**config.mk**
```make
export PLATFORM = asap7
export DESIGN_NAME = apb_timer_mc
export DESIGN_NICKNAME = d
export VERILOG_FILES = /design/src/rtl/apb_timer_pkg.sv /design/src/rtl/apb_timer_ch.sv /design/src/rtl/apb_timer_mc.sv
export SDC_FILE = /design/constraint.sdc
export NUM_CORES = 1
export LEC_CHECK = 0
export ABC_AREA = 1
export BUFFER_PORTS_ARGS = -buffer_cell BUFx2_ASAP7_75t_R
export CAP_MARGIN = 20
export CORE_MARGIN = 2
export CORE_UTILIZATION = 58
export CORNER = TC
export CTS_BUF_LIST = BUFx8_ASAP7_75t_R
export CTS_CLUSTER_SIZE = 16
export DETAILED_ROUTE_END_ITERATION = 7
export GPL_TIMING_DRIVEN = 0
export HOLD_SLACK_MARGIN = 12.0
export PLACE_DENSITY = 0.82
export RECOVER_POWER = 25
export SETUP_SLACK_MARGIN = 40.0
export SLEW_MARGIN = 20
export SYNTH_ARGS = -nofsm -noshare
export SYNTH_HDL_FRONTEND = slang
export SYNTH_SLANG_ARGS = --single-unit
```
**constraint.sdc**
```tcl
# times in ps, capacitances in fF
create_clock -name pclk -period 620 [get_ports pclk]
set_input_delay 186 -clock pclk [delete_from_list [all_inputs] [get_ports pclk]]
set_output_delay 186 -clock pclk [all_outputs]
set_load 10 [all_outputs]
```
**src/rtl/apb_timer_pkg.sv**
```systemverilog
// Shared constants for the multi-channel APB timer: register offsets,
// TCR/TSR bit positions and prescaler divider encodings.
package apb_timer_pkg;

    localparam logic [1:0] OFS_TDR  = 2'd0;
    localparam logic [1:0] OFS_TCR  = 2'd1;
    localparam logic [1:0] OFS_TSR  = 2'd2;
    localparam logic [1:0] OFS_TCNT = 2'd3;

    // TCR storage holds bits [6:0]; LOAD (bit 7) is a strobe and never stored.
    localparam int TCR_W      = 7;
    localparam int TCR_CKS_LO = 0;
    localparam int TCR_CKS_HI = 1;
    localparam int TCR_OVF_IE = 2;
    localparam int TCR_UDF_IE = 3;
    localparam int TCR_EN     = 4;
    localparam int TCR_DN     = 5;
    localparam int TCR_ARL    = 6;
    localparam int TCR_LOAD   = 7;

    localparam int TSR_OVF = 0;
    localparam int TSR_UDF = 1;

    localparam logic [1:0] CKS_DIV2  = 2'd0;
    localparam logic [1:0] CKS_DIV4  = 2'd1;
    localparam logic [1:0] CKS_DIV8  = 2'd2;
    localparam logic [1:0] CKS_DIV16 = 2'd3;

    // Prescaler bits that must all be ones for a tick at the given divider.
    function automatic logic [3:0] cks_mask(input logic [1:0] cks);
        logic [3:0] mask;
        case (cks)
            CKS_DIV2:  mask = 4'b0001;
            CKS_DIV4:  mask = 4'b0011;
            CKS_DIV8:  mask = 4'b0111;
            CKS_DIV16: mask = 4'b1111;
            default:   mask = 4'b1111;
        endcase
        return mask;
    endfunction

endpackage

```
**src/rtl/apb_timer_ch.sv**
```systemverilog
// One timer channel: TDR/TCR/TSR/TCNT registers, 4-bit prescaler,
// up/down counter with optional auto-reload, sticky flags and level irq.
module apb_timer_ch
    import apb_timer_pkg::*;
#(
    parameter int CNT_W = 16
) (
    input  logic             pclk,
    input  logic             preset,
    input  logic             wr_en,
    input  logic [1:0]       ofs,
    input  logic [CNT_W-1:0] wdata,
    output logic [CNT_W-1:0] rdata,
    output logic             irq
);

    logic [CNT_W-1:0] tdr_r;
    logic [CNT_W-1:0] tcnt_r;
    logic [TCR_W-1:0] tcr_r;
    logic [3:0]       presc_r;
    logic             ovf_r;
    logic             udf_r;

    logic             wr_tdr_s;
    logic             wr_tcr_s;
    logic             wr_tsr_s;
    logic             load_s;
    logic             en_s;
    logic             dn_s;
    logic             arl_s;
    logic [3:0]       mask_s;
    logic             tick_s;
    logic [CNT_W-1:0] tcnt_nxt_s;
    logic             ovf_set_s;
    logic             udf_set_s;
    logic [CNT_W-1:0] rdata_s;

    assign wr_tdr_s = wr_en & (ofs == OFS_TDR);
    assign wr_tcr_s = wr_en & (ofs == OFS_TCR);
    assign wr_tsr_s = wr_en & (ofs == OFS_TSR);
    assign load_s   = wr_tcr_s & wdata[TCR_LOAD];

    assign en_s   = tcr_r[TCR_EN];
    assign dn_s   = tcr_r[TCR_DN];
    assign arl_s  = tcr_r[TCR_ARL];
    assign mask_s = cks_mask(tcr_r[TCR_CKS_HI:TCR_CKS_LO]);
    assign tick_s = en_s & ((presc_r & mask_s) == mask_s);

    // Counter next value and flag set conditions; LOAD overrides a coincident tick.
    always_comb begin
        tcnt_nxt_s = tcnt_r;
        ovf_set_s  = 1'b0;
        udf_set_s  = 1'b0;
        if (load_s) begin
            tcnt_nxt_s = tdr_r;
        end else if (tick_s) begin
            if (dn_s) begin
                if (tcnt_r == {CNT_W{1'b0}}) begin
                    tcnt_nxt_s = arl_s ? tdr_r : {CNT_W{1'b1}};
                    udf_set_s  = 1'b1;
                end else begin
                    tcnt_nxt_s = tcnt_r - {{(CNT_W-1){1'b0}}, 1'b1};
                end
            end else begin
                if (tcnt_r == {CNT_W{1'b1}}) begin
                    tcnt_nxt_s = arl_s ? tdr_r : {CNT_W{1'b0}};
                    ovf_set_s  = 1'b1;
                end else begin
                    tcnt_nxt_s = tcnt_r + {{(CNT_W-1){1'b0}}, 1'b1};
                end
            end
        end else begin
            tcnt_nxt_s = tcnt_r;
        end
    end

    // Software-visible configuration registers.
    always_ff @(posedge pclk or posedge preset) begin
        if (preset) begin
            tdr_r <= {CNT_W{1'b0}};
            tcr_r <= {TCR_W{1'b0}};
        end else begin
            if (wr_tdr_s) begin
                tdr_r <= wdata;
            end
            if (wr_tcr_s) begin
                tcr_r <= wdata[TCR_W-1:0];
            end
        end
    end

    // Prescaler runs only while enabled so the first tick lands a full period after EN.
    always_ff @(posedge pclk or posedge preset) begin
        if (preset) begin
            presc_r <= 4'd0;
        end else if (!en_s) begin
            presc_r <= 4'd0;
        end else begin
            presc_r <= presc_r + 4'd1;
        end
    end

    // Counter register.
    always_ff @(posedge pclk or posedge preset) begin
        if (preset) begin
            tcnt_r <= {CNT_W{1'b0}};
        end else begin
            tcnt_r <= tcnt_nxt_s;
        end
    end

    // Sticky flags: a new event beats a simultaneous write-one-to-clear.
    always_ff @(posedge pclk or posedge preset) begin
        if (preset) begin
            ovf_r <= 1'b0;
            udf_r <= 1'b0;
        end else begin
            ovf_r <= ovf_set_s | (ovf_r & ~(wr_tsr_s & wdata[TSR_OVF]));
            udf_r <= udf_set_s | (udf_r & ~(wr_tsr_s & wdata[TSR_UDF]));
        end
    end

    // Read-back view of the selected register.
    always_comb begin
        rdata_s = {CNT_W{1'b0}};
        case (ofs)
            OFS_TDR:  rdata_s = tdr_r;
            OFS_TCR:  rdata_s = {{(CNT_W-TCR_W){1'b0}}, tcr_r};
            OFS_TSR:  rdata_s = {{(CNT_W-2){1'b0}}, udf_r, ovf_r};
            OFS_TCNT: rdata_s = tcnt_r;
            default:  rdata_s = {CNT_W{1'b0}};
        endcase
    end

    assign rdata = rdata_s;
    assign irq   = (ovf_r & tcr_r[TCR_OVF_IE]) | (udf_r & tcr_r[TCR_UDF_IE]);

endmodule

```
**src/rtl/apb_timer_mc.sv**
```systemverilog
// Multi-channel APB timer top: address decode, channel select, read mux,
// error response for out-of-range channels, and N_CH channel instances.
module apb_timer_mc
    import apb_timer_pkg::*;
#(
    parameter int N_CH   = 4,
    parameter int CNT_W  = 16,
    parameter int ADDR_W = 8
) (
    input  logic              pclk,
    input  logic              preset,
    input  logic              psel,
    input  logic              penable,
    input  logic              pwrite,
    input  logic [ADDR_W-1:0] paddr,
    input  logic [CNT_W-1:0]  pwdata,
    output logic [CNT_W-1:0]  prdata,
    output logic              pready,
    output logic              pslverr,
    output logic [N_CH-1:0]   irq
);

    logic [31:0]      ch_idx_s;
    logic [1:0]       ofs_s;
    logic             ch_valid_s;
    logic             acc_s;
    logic             wr_s;
    logic             rd_s;
    logic [N_CH-1:0]  ch_wr_s;
    logic [N_CH-1:0]  ch_rd_s;
    logic [CNT_W-1:0] ch_rdata_s [N_CH];
    logic [CNT_W-1:0] prdata_s;

    // Index is widened so N_CH = 2^k still compares correctly against a k-bit field.
    assign ch_idx_s   = 32'(paddr[ADDR_W-1:2]);
    assign ofs_s      = paddr[1:0];
    assign ch_valid_s = (ch_idx_s < 32'(N_CH));
    assign acc_s      = psel & penable;
    assign wr_s       = acc_s & pwrite & ch_valid_s;
    assign rd_s       = acc_s & ~pwrite & ch_valid_s;

    for (genvar g = 0; g < N_CH; g++) begin : g_ch
        assign ch_wr_s[g] = wr_s & (ch_idx_s == 32'(g));
        assign ch_rd_s[g] = rd_s & (ch_idx_s == 32'(g));

        apb_timer_ch #(
            .CNT_W (CNT_W)
        ) u_ch (
            .pclk   (pclk),
            .preset (preset),
            .wr_en  (ch_wr_s[g]),
            .ofs    (ofs_s),
            .wdata  (pwdata),
            .rdata  (ch_rdata_s[g]),
            .irq    (irq[g])
        );
    end

    // One-hot AND-OR read mux; zero unless a valid read is in its access phase.
    always_comb begin
        prdata_s = {CNT_W{1'b0}};
        for (int i = 0; i < N_CH; i++) begin
            prdata_s = prdata_s | (ch_rdata_s[i] & {CNT_W{ch_rd_s[i]}});
        end
    end

    assign prdata  = prdata_s;
    assign pready  = 1'b1;
    assign pslverr = acc_s & ~ch_valid_s;

endmodule

```
==> metrics, run 1 <==
status=finished, final reports clean; Synth Register Bits=180; Buf/Inv on CP=3; Clk Latency, worst-skew pair=71 ps; global routing usage on M4=0.0467; Iter 0 DRT Violations=513; maximum number of buffers from clock root to sink=2; CP Max Fanout=10; Post-Syn Instances=1946; crit path cell chain=BUFx6f > NOR2x2 > BUFx6f > AO22x2 > AO21x1 > AO21x1 > OR3x2 > BUFx6f; PwrDens=2240 mW/mm2; HPWL after DPL=4940 um; vias in the first global route=16845; share of cells above drive strength 1=0.219; M3 usage=0.267; Port Buffers=47; sequential fraction of the synthesis area=0.287; M2 GRT Util=0.296; most frequent cell on the critical path=BUFx6f; Final Hold Fails=0; Slew Limit Fails=0; via/cell ratio=8.17; Num CTS Buffers=17; CTS Sinks=180; WS Path Type=in -> out; CP max-delay cell=OR3x2; syn avg cell area=0.122 um2; via count=19535; DIE AREA=587 um2; drt wl/cell=2.75 um; global placer's final weighted congestion=0.638; busiest grt layer=M2; Clock transition at path regs=20 ps; WP data required=434 ps; Min Clock Period, post-route=600 ps; first-pass GRT wire length=9760 um; Detailed Route WL=6580 um; leading area contributor after synthesis=DFFASRHQNx1; Synth area leaders=DFFASRHQNx1 29%, NOR2x1 9.5%, OAI21x1 8.3%; Initial Util=0.590; CTS tree=built; nets=2260; aggregate global-route resource usage=0.132; Die Span X=24.2 um; slowest cell delay on critical path=38 ps; Peak VDD IR=1570 uV; largest net degree at the start of global routing=67; core area=402 um2; DR WL M3=3220 um; Max transition margin=0.0284; remaining antenna violation count=0; Arr. time, crit path=414 ps; cts hold-fix bufs=0; final setup fails=0; setup TNS=0 ps; wl on M2=2010 um; Area growth, synth to finish=12.3%; Synth cell types=39; MaxCap Viol Count=0; CP startpoint=paddr[1]; hold crit path type=reg -> reg; leakage power=0.248 uW; RSZ-0062 raised after global routing=true; cell family with most CP delay=compound AO/OA/AOI/OAI gates; Final period util=0.967; M4 wire len=1100 um; clk root buf=BUFx8; fmax=1670 MHz; Critical Path End Type=primary output; First-pass DRT Iterations=6; post-synth top area share=0.287; GRT Residual Overflow=0; # DRC=0; # diodes=0; Reg-to-Reg Start=g_ch[2].u_ch.tcnt_r[0]; IO Pins=51; Synth warnings=1; startpoint types=input port; Worst-Margin Slew=311 ps; hold path startpoint=g_ch[3].u_ch.tcr_r[4]; Mapped Area=237 um2; num rows=74; Die Height=24.2 um; total chip power=597 uW; Setup Skew=6.12 ps; H-tree depth=4
==> sequential cells by signal (all words and copies together) (netlist names) <==
signal and flops:
g_ch.u_ch.tcnt_r 64, g_ch.u_ch.udf_r 4, g_ch.u_ch.tcr_r 28, g_ch.u_ch.ovf_r 4, g_ch.u_ch.tdr_r 64, g_ch.u_ch.presc_r 16
==> synth_stat cells <==
cell type,count
AND4x1,11
NOR2x1,259
BUFx6f,6
OR4x1,8
AO32x1,3
DFFASRHQNx1,180
AND4x2,1
BUFx3,18
OAI21x1,168
TIEHIx1,1
XNOR2x2,1
OA22x2,3
NAND2x1,190
OR2x2,10
INVx3,2
NOR3x1,12
INVx4,1
NAND3x2,2
NOR3x2,3
OA21x2,65
OAI22x1,12
NAND3x1,32
AND2x2,71
BUFx4f,2
INVx2,10
OR3x1,36
AO21x1,198
AOI21x1,102
XOR2x2,31
NOR2x2,17
AOI211x1,17
AOI221x1,1
BUFx2,80
AOI22x1,24
AO22x1,76
INVx1,213
AND3x2,1
AND3x1,60
NAND2x2,19
==> layout by cell type (no fill, tap or decap), drive strengths merged, types with 31 or more instances in the layout <==
cell type  instances
DFFASRHQN        180
OR3               36
INV              239
AND2              71
OA21              65
AO22              76
AOI21            102
TIEHI            181
AO21             198
NAND2            209
NOR2             277
NAND3             34
OAI21            168
BUF              208
XOR2              31
AND3              61
==> power breakdown <==
group	leakage, uW	internal [uW]	switching [uW]
Combinational	0.213	38.0	72.6
Clock	0.00557	105	140
Sequential	0.0298	235	6.63
==> routing by layer <==
layer	up-vias	share of wire
M4	190	0.17
M7	-	0.0029
M3	1913	0.49
M1	6894	-
M6	6	0.0015
M2	10519	0.31
M5	13	0.033
==> worst paths after layout <==
| kind | endpoint | slack (ps) | cells after the start |
|---|---|---|---|
| max in group asynchronous | g_ch[2].u_ch.tdr_r[6] | 191 | 4 |
| worst min register to register | g_ch[3].u_ch.presc_r[0] | 58 | 1 |
| worst min-delay path | g_ch[3].u_ch.presc_r[0] | 58 | 1 |
| worst max-delay path | prdata[6] | 20 | 8 |
| min in group asynchronous | g_ch[1].u_ch.tcnt_r[2] | 143 | 2 |
| worst max register to register | g_ch[2].u_ch.tcnt_r[5] | 242 | 10 |
==> cell type report <==
cell class | count | area (um2)
clock buffer | 17 | 2.97
sequential | 180 | 68.2
tie | 181 | 7.92
multi-input combinational | 1434 | 152
buffer | 106 | 9.51
timing repair buffer | 85 | 9.78
tap | 148 | 4.32
clock inverter | 15 | 1.72
fill | 2045 | 136
inverter | 226 | 10.3
==> per-stage QoR <==
stage	area, um2	std cells	util	setup slack, ps	hold slack (ps)
floorplan	246	2126	-	37.4	57.1
global placement	254	2321	0.630	-34.6	57.8
detailed placement	255	2324	0.634	-35.8	58.9
CTS	266	2385	0.662	21.9	58.2
global route	267	2392	0.662	18.3	60.5
finish	267	2392	0.662	20.4	58.2
==> logic make-up (layout without fill, tap and decap cells) <==
group	count (synthesis)	in the layout	share of synthesized area
AOI/OAI and AO/OA	669	669	0.314
xor gates and xnor gates	32	32	0.0216
buffers and inverters	332	449	0.0786
and+or+nand+nor	732	733	0.298
DFF	180	180	0.287
other	1	181	0.000184
==> timing repair <==
action	in CTS	in global routing
resized for setup	133	8
cloned	6	0
setup buffers	23	7
setup endpoints to repair	16	16
pin swaps	35	17
No activity file was read; power rests on OpenSTA's default activity.
==> run 2: changes to the inputs <==
--- a/config.mk
+++ b/config.mk
@@ -17,7 +17,7 @@
 export GPL_TIMING_DRIVEN = 0
 export HOLD_SLACK_MARGIN = 12.0
 export PLACE_DENSITY = 0.82
-export RECOVER_POWER = 25
+export RECOVER_POWER = 50
 export SETUP_SLACK_MARGIN = 40.0
 export SLEW_MARGIN = 20
 export SYNTH_ARGS = -nofsm -noshare
==> metrics, run 2 (synthesis results as in run 1) <==
most common cell after layout, fill and taps aside=NOR2x1; WS Path Type=in -> out; Num CTS Buffers=17; Worst-Margin Slew=312 ps; footprint of the multi-input gates=152 um2; RSZ-0062 raised after global routing=true; Slew Limit Fails=0; largest net degree at the start of global routing=67; PwrDens=2240 mW/mm2; Detailed Route WL=6580 um; HPWL after DPL=4940 um; CTS tree=built; via/cell ratio=8.12; register area=68.2 um2; MaxCap Viol Count=0; Final period util=0.968; Reg-to-Reg Start=g_ch[2].u_ch.tcnt_r[0]; maximum number of buffers from clock root to sink=2; CTS Sinks=180; core area=402 um2; hold path cells=1; setup TNS=0 ps; nets=2260; DIE AREA=587 um2; via count=19424; num rows=74; first-pass GRT wire length=9760 um; Hold Path End=g_ch[1].u_ch.presc_r[0]; Die Height=24.2 um; slowest cell delay on critical path=38 ps; status=finished, final reports clean; Critical Path End Type=primary output; fmax=1670 MHz; Max transition margin=0.0244; CP Max Fanout=8; Die Span X=24.2 um; H-tree depth=4; # diodes=0; hold slack=58.1 ps; Setup Skew=5.51 ps; Worst R2R End=g_ch[2].u_ch.tcnt_r[5]; CP max-delay cell=OR3x2; Port Buffers=47; leakage power=0.248 uW; # fillers=2047; Arr. time, crit path=414 ps; Cell Count, Final, Fillers Out=2392; GRT Residual Overflow=0; Regs by FF count=g_ch.u_ch.tcnt_r x64, g_ch.u_ch.tdr_r x64, g_ch.u_ch.tcr_r x28; drt wl/cell=2.75 um; Reg2Reg Setup Slack=239 ps; Initial Util=0.590; Peak VDD IR=1570 uV; vias in the first global route=16845; remaining antenna violation count=0; global placer's final weighted congestion=0.638; hold path startpoint=g_ch[1].u_ch.tcr_r[4]; # DRC=0; startpoint types=input port; clk root buf=BUFx8; Placed Instances=2324; hold crit path type=reg -> reg; First-pass DRT Iterations=4; reg2reg path depth=10; most frequent cells in the layout=253 x NOR2x1, 208 x INVx1, 197 x AO21x1; aggregate global-route resource usage=0.132; Iter 0 DRT Violations=465; final setup fails=0; Clk Latency, worst-skew pair=69 ps; crit path cell chain=BUFx12f > AND2x4 > NAND2x2 > NOR2x2 > OA21x2 > AO21x1 > OR3x2 > BUFx6f; WP data required=434 ps; IO Pins=51; Min Clock Period, post-route=600 ps; Final Hold Fails=0; Area growth, synth to finish=12.1%; Clock transition at path regs=21 ps; share of cells above drive strength 1=0.219; total chip power=596 uW
-- run 2: cell types whose count changed in the layout (fill, tap and decap cells not counted) --
cell | previous run | this run
BUFx2 | 90 | 91
BUFx24 | 1 | 0
-- run 2: cell type report --
class                      instances  area share
tie                              181      0.0297
timing repair buffer              85      0.0354
clock buffer                      17      0.0112
inverter                         226      0.0387
tap                              148      0.0162
clock inverter                    15     0.00646
multi-input combinational       1434       0.570
buffer                           106      0.0357
sequential                       180       0.256
-- run 2: how the worst max path moves through the flow --
| stage | startpoint | endpoint | slack, ps |
|---|---|---|---|
| after global routing | penable | prdata[1] | 18 |
| after floorplan | paddr[0] | prdata[0] | 37 |
| final | penable | prdata[6] | 20 |
| after CTS | penable | prdata[1] | 22 |
| after global placement | paddr[3] | prdata[1] | -35 |
| after detailed placement | paddr[3] | prdata[1] | -36 |
-- run 2: what timing repair did --
action / 4_1_cts / 5_1_grt
hold buffers: 0 / 0
resized for setup: 133 / 8
setup endpoints to repair: 16 / 16
setup buffers: 23 / 7
pin swaps: 35 / 17
gates cloned: 6 / 0
-- run 2: where the power goes --
| group | leakage [uW] | total [uW] | switching (uW) | internal, uW |
|---|---|---|---|---|
| combinational | 0.212 | 110 | 72.5 | 37.2 |
| sequential | 0.0298 | 242 | 6.62 | 235 |
| clock | 0.00557 | 244 | 139 | 105 |
| total | 0.248 | 596 | 218 | 377 |
-- run 2: routing by layer --
metal,vias to the layer above,track usage,wire (um)
M3,1874,0.267,3220
M5,22,0.0323,211
M4,191,0.0467,1110
M6,6,0,18
M2,10435,0.296,2000
M1,6896,-,-
M7,-,0.00276,19
-- run 2: worst max-delay path: cells and delay by family --
kind	cells	cell delay (ps)
AO/OA/AOI/OAI	2	57
AND/OR/NAND/NOR	4	126
buffers and inverters	2	38
-- run 2: through the flow --
| step | worst slack (ps) | utilization | instance area (um2) |
|---|---|---|---|
| 2_1_floorplan | 37.4 | - | 246 |
| 3_3_place_gp | -34.6 | 0.630 | 254 |
| 3_5_place_dp | -35.8 | 0.634 | 255 |
| 4_1_cts | 21.9 | 0.662 | 266 |
| 5_1_grt | 18.3 | 0.661 | 266 |
| 6_report | 20.1 | 0.661 | 266 |
==> run 3: changes to the inputs <==
--- a/config.mk
+++ b/config.mk
@@ -8,15 +8,17 @@
 export ABC_AREA = 1
 export BUFFER_PORTS_ARGS = -buffer_cell BUFx2_ASAP7_75t_R
 export CAP_MARGIN = 20
+export CELL_PAD_IN_SITES_DETAIL_PLACEMENT = 1
+export CELL_PAD_IN_SITES_GLOBAL_PLACEMENT = 1
 export CORE_MARGIN = 2
-export CORE_UTILIZATION = 58
+export CORE_UTILIZATION = 47
 export CORNER = TC
 export CTS_BUF_LIST = BUFx8_ASAP7_75t_R
 export CTS_CLUSTER_SIZE = 16
 export DETAILED_ROUTE_END_ITERATION = 7
 export GPL_TIMING_DRIVEN = 0
 export HOLD_SLACK_MARGIN = 12.0
-export PLACE_DENSITY = 0.82
+export PLACE_DENSITY = 0.83
 export RECOVER_POWER = 50
 export SETUP_SLACK_MARGIN = 40.0
 export SLEW_MARGIN = 20
==> metrics, run 3 (synthesis results as in run 1) <==
largest net degree at the start of global routing=64; Peak VDD IR=1210 uV; hold crit path type=reg -> reg; Die Height=26.5 um; Num CTS Buffers=17; Final period util=0.974; cts hold-fix bufs=0; Initial Util=0.478; vias in the first global route=17681; startpoint types=input port; drt wl/cell=3.06 um; CTS Sinks=180; global placer's final weighted congestion=0.630; failing checks=capacitance limit, slew limit; Critical Path End Type=primary output; GRT Residual Overflow=0; Design Area, Final=269 um2; CP Max Fanout=5; num rows=82; Slew Limit Fails=64; Worst-Margin Slew=627 ps; Port Buffers=47; slowest cell delay on critical path=38 ps; HPWL after DPL=5550 um; DIE AREA=701 um2; share of cells above drive strength 1=0.229; post-layout util=0.543; Max transition margin=-0.959; Detailed Route WL=7410 um; Setup Skew=6.18 ps; crit path cell chain=BUFx12f > INVx5 > NOR2x2 > BUFx6f > BUFx12f > AO22x2 > AO21x1 > AO21x1 > OR3x2 > BUFx6f; first-pass GRT wire length=10700 um; Iter 0 DRT Violations=407; maximum number of buffers from clock root to sink=2; core area=496 um2; WS Path Type=in -> out; nets=2271; Clock transition at path regs=20 ps; Die Span X=26.5 um; CTS tree=built; setup ws final=16.0 ps; leakage power=0.254 uW; clk root buf=BUFx8; Reg2Reg Setup Slack=241 ps; PwrDens=2270 mW/mm2; WP data required=434 ps; Arr. time, crit path=418 ps; IO Pins=51; H-tree depth=4; final setup fails=0; Final Hold Fails=0; Min Clock Period, post-route=604 ps; remaining antenna violation count=0; CP startpoint=paddr[0]; Clk Latency, worst-skew pair=74 ps; First-pass DRT Iterations=4; Area growth, synth to finish=13.5%; DP Area=255 um2; status=complete, but fails checks; RSZ-0062 raised after global routing=true; Setup WS pre-CTS=-40.0 ps; most frequent cells in the layout=253 x NOR2x1, 206 x INVx1, 197 x AO21x1; Reg-to-Reg Start=g_ch[2].u_ch.tcnt_r[0]; # diodes=0; MaxCap Viol Count=1; via count=19710; aggregate global-route resource usage=0.125; # DRC=0; # fillers=3605; hold path startpoint=g_ch[1].u_ch.tcr_r[4]; hold slack=57.0 ps; CP max-delay cell=OR3x2; fmax=1660 MHz; Regs by FF count=g_ch.u_ch.tcnt_r x64, g_ch.u_ch.tdr_r x64, g_ch.u_ch.tcr_r x28; most common cell after layout, fill and taps aside=NOR2x1; total chip power=612 uW; via/cell ratio=8.15
-- run 3: cell types whose count changed in the layout (fill, tap and decap cells not counted), moves of 2 or more --
cell	previous run	this run
BUFx4	1	3
AO22x1	69	56
BUFx12f	6	10
BUFx2	91	87
BUFx3	48	50
INVx1	208	206
BUFx6f	40	44
BUFx4f	5	7
AO22x2	7	20
-- run 3: path summary, 6_finish.rpt --
check	end	cells past startpoint
setup / recovery	prdata[6]	10
hold / removal	g_ch[1].u_ch.presc_r[0]	1
setup reg to reg	g_ch[2].u_ch.tcnt_r[2]	10
hold reg to reg	g_ch[1].u_ch.presc_r[0]	1
max in group asynchronous	g_ch[2].u_ch.tdr_r[6]	4
min in group asynchronous	g_ch[1].u_ch.tcnt_r[3]	2
-- run 3: cell type report --
type                       count  area [um2]  area share
buffer                       106        10.2      0.0378
clock buffer                  18        3.15      0.0117
clock inverter                13        1.65     0.00612
inverter                     226        10.3      0.0384
multi-input combinational   1434         152       0.564
sequential                   180        68.2       0.253
tap                          164        4.78      0.0178
tie                          181        7.92      0.0294
timing repair buffer          96        11.1      0.0413
-- run 3: stage by stage --
stage               TNS, ps  instances
floorplan                 0       2126
detailed placement     -486       2339
global route              0       2418
finish                    0       2418
CTS                       0       2405
global placement       -461       2337
-- run 3: worst max-delay path: cells and delay by family --
| kind | cells | cell delay, ps |
|---|---|---|
| AO/OA/AOI/OAI | 3 | 81 |
| buffers and inverters | 5 | 91 |
| AND/OR/NAND/NOR | 2 | 49 |
-- run 3: metal layers --
metal  GRT usage  wire (um)  vias up  share of wire
M3         0.258       3720     1461           0.50
M1             -          -     6915              -
M6     0.0000867          1        6        0.00013
M7       0.00279         24        -         0.0032
M4        0.0384        959      162           0.13
M5        0.0264        185        6          0.025
M2         0.281       2520    11160           0.34
-- run 3: report_power, final --
part	leakage, uW	total, uW	internal, uW	switching, uW
logic	0.218	116	41.1	75.1
registers	0.0298	242	235	6.86
clock network	0.00578	253	110	144
total	0.254	612	386	226
-- run 3: timing repair --
action | CTS | global route
pin swaps | 33 | 28
setup endpoints to repair | 16 | 16
gates resized for setup | 153 | 23
gates cloned | 6 | 3
setup buffers | 29 | 10
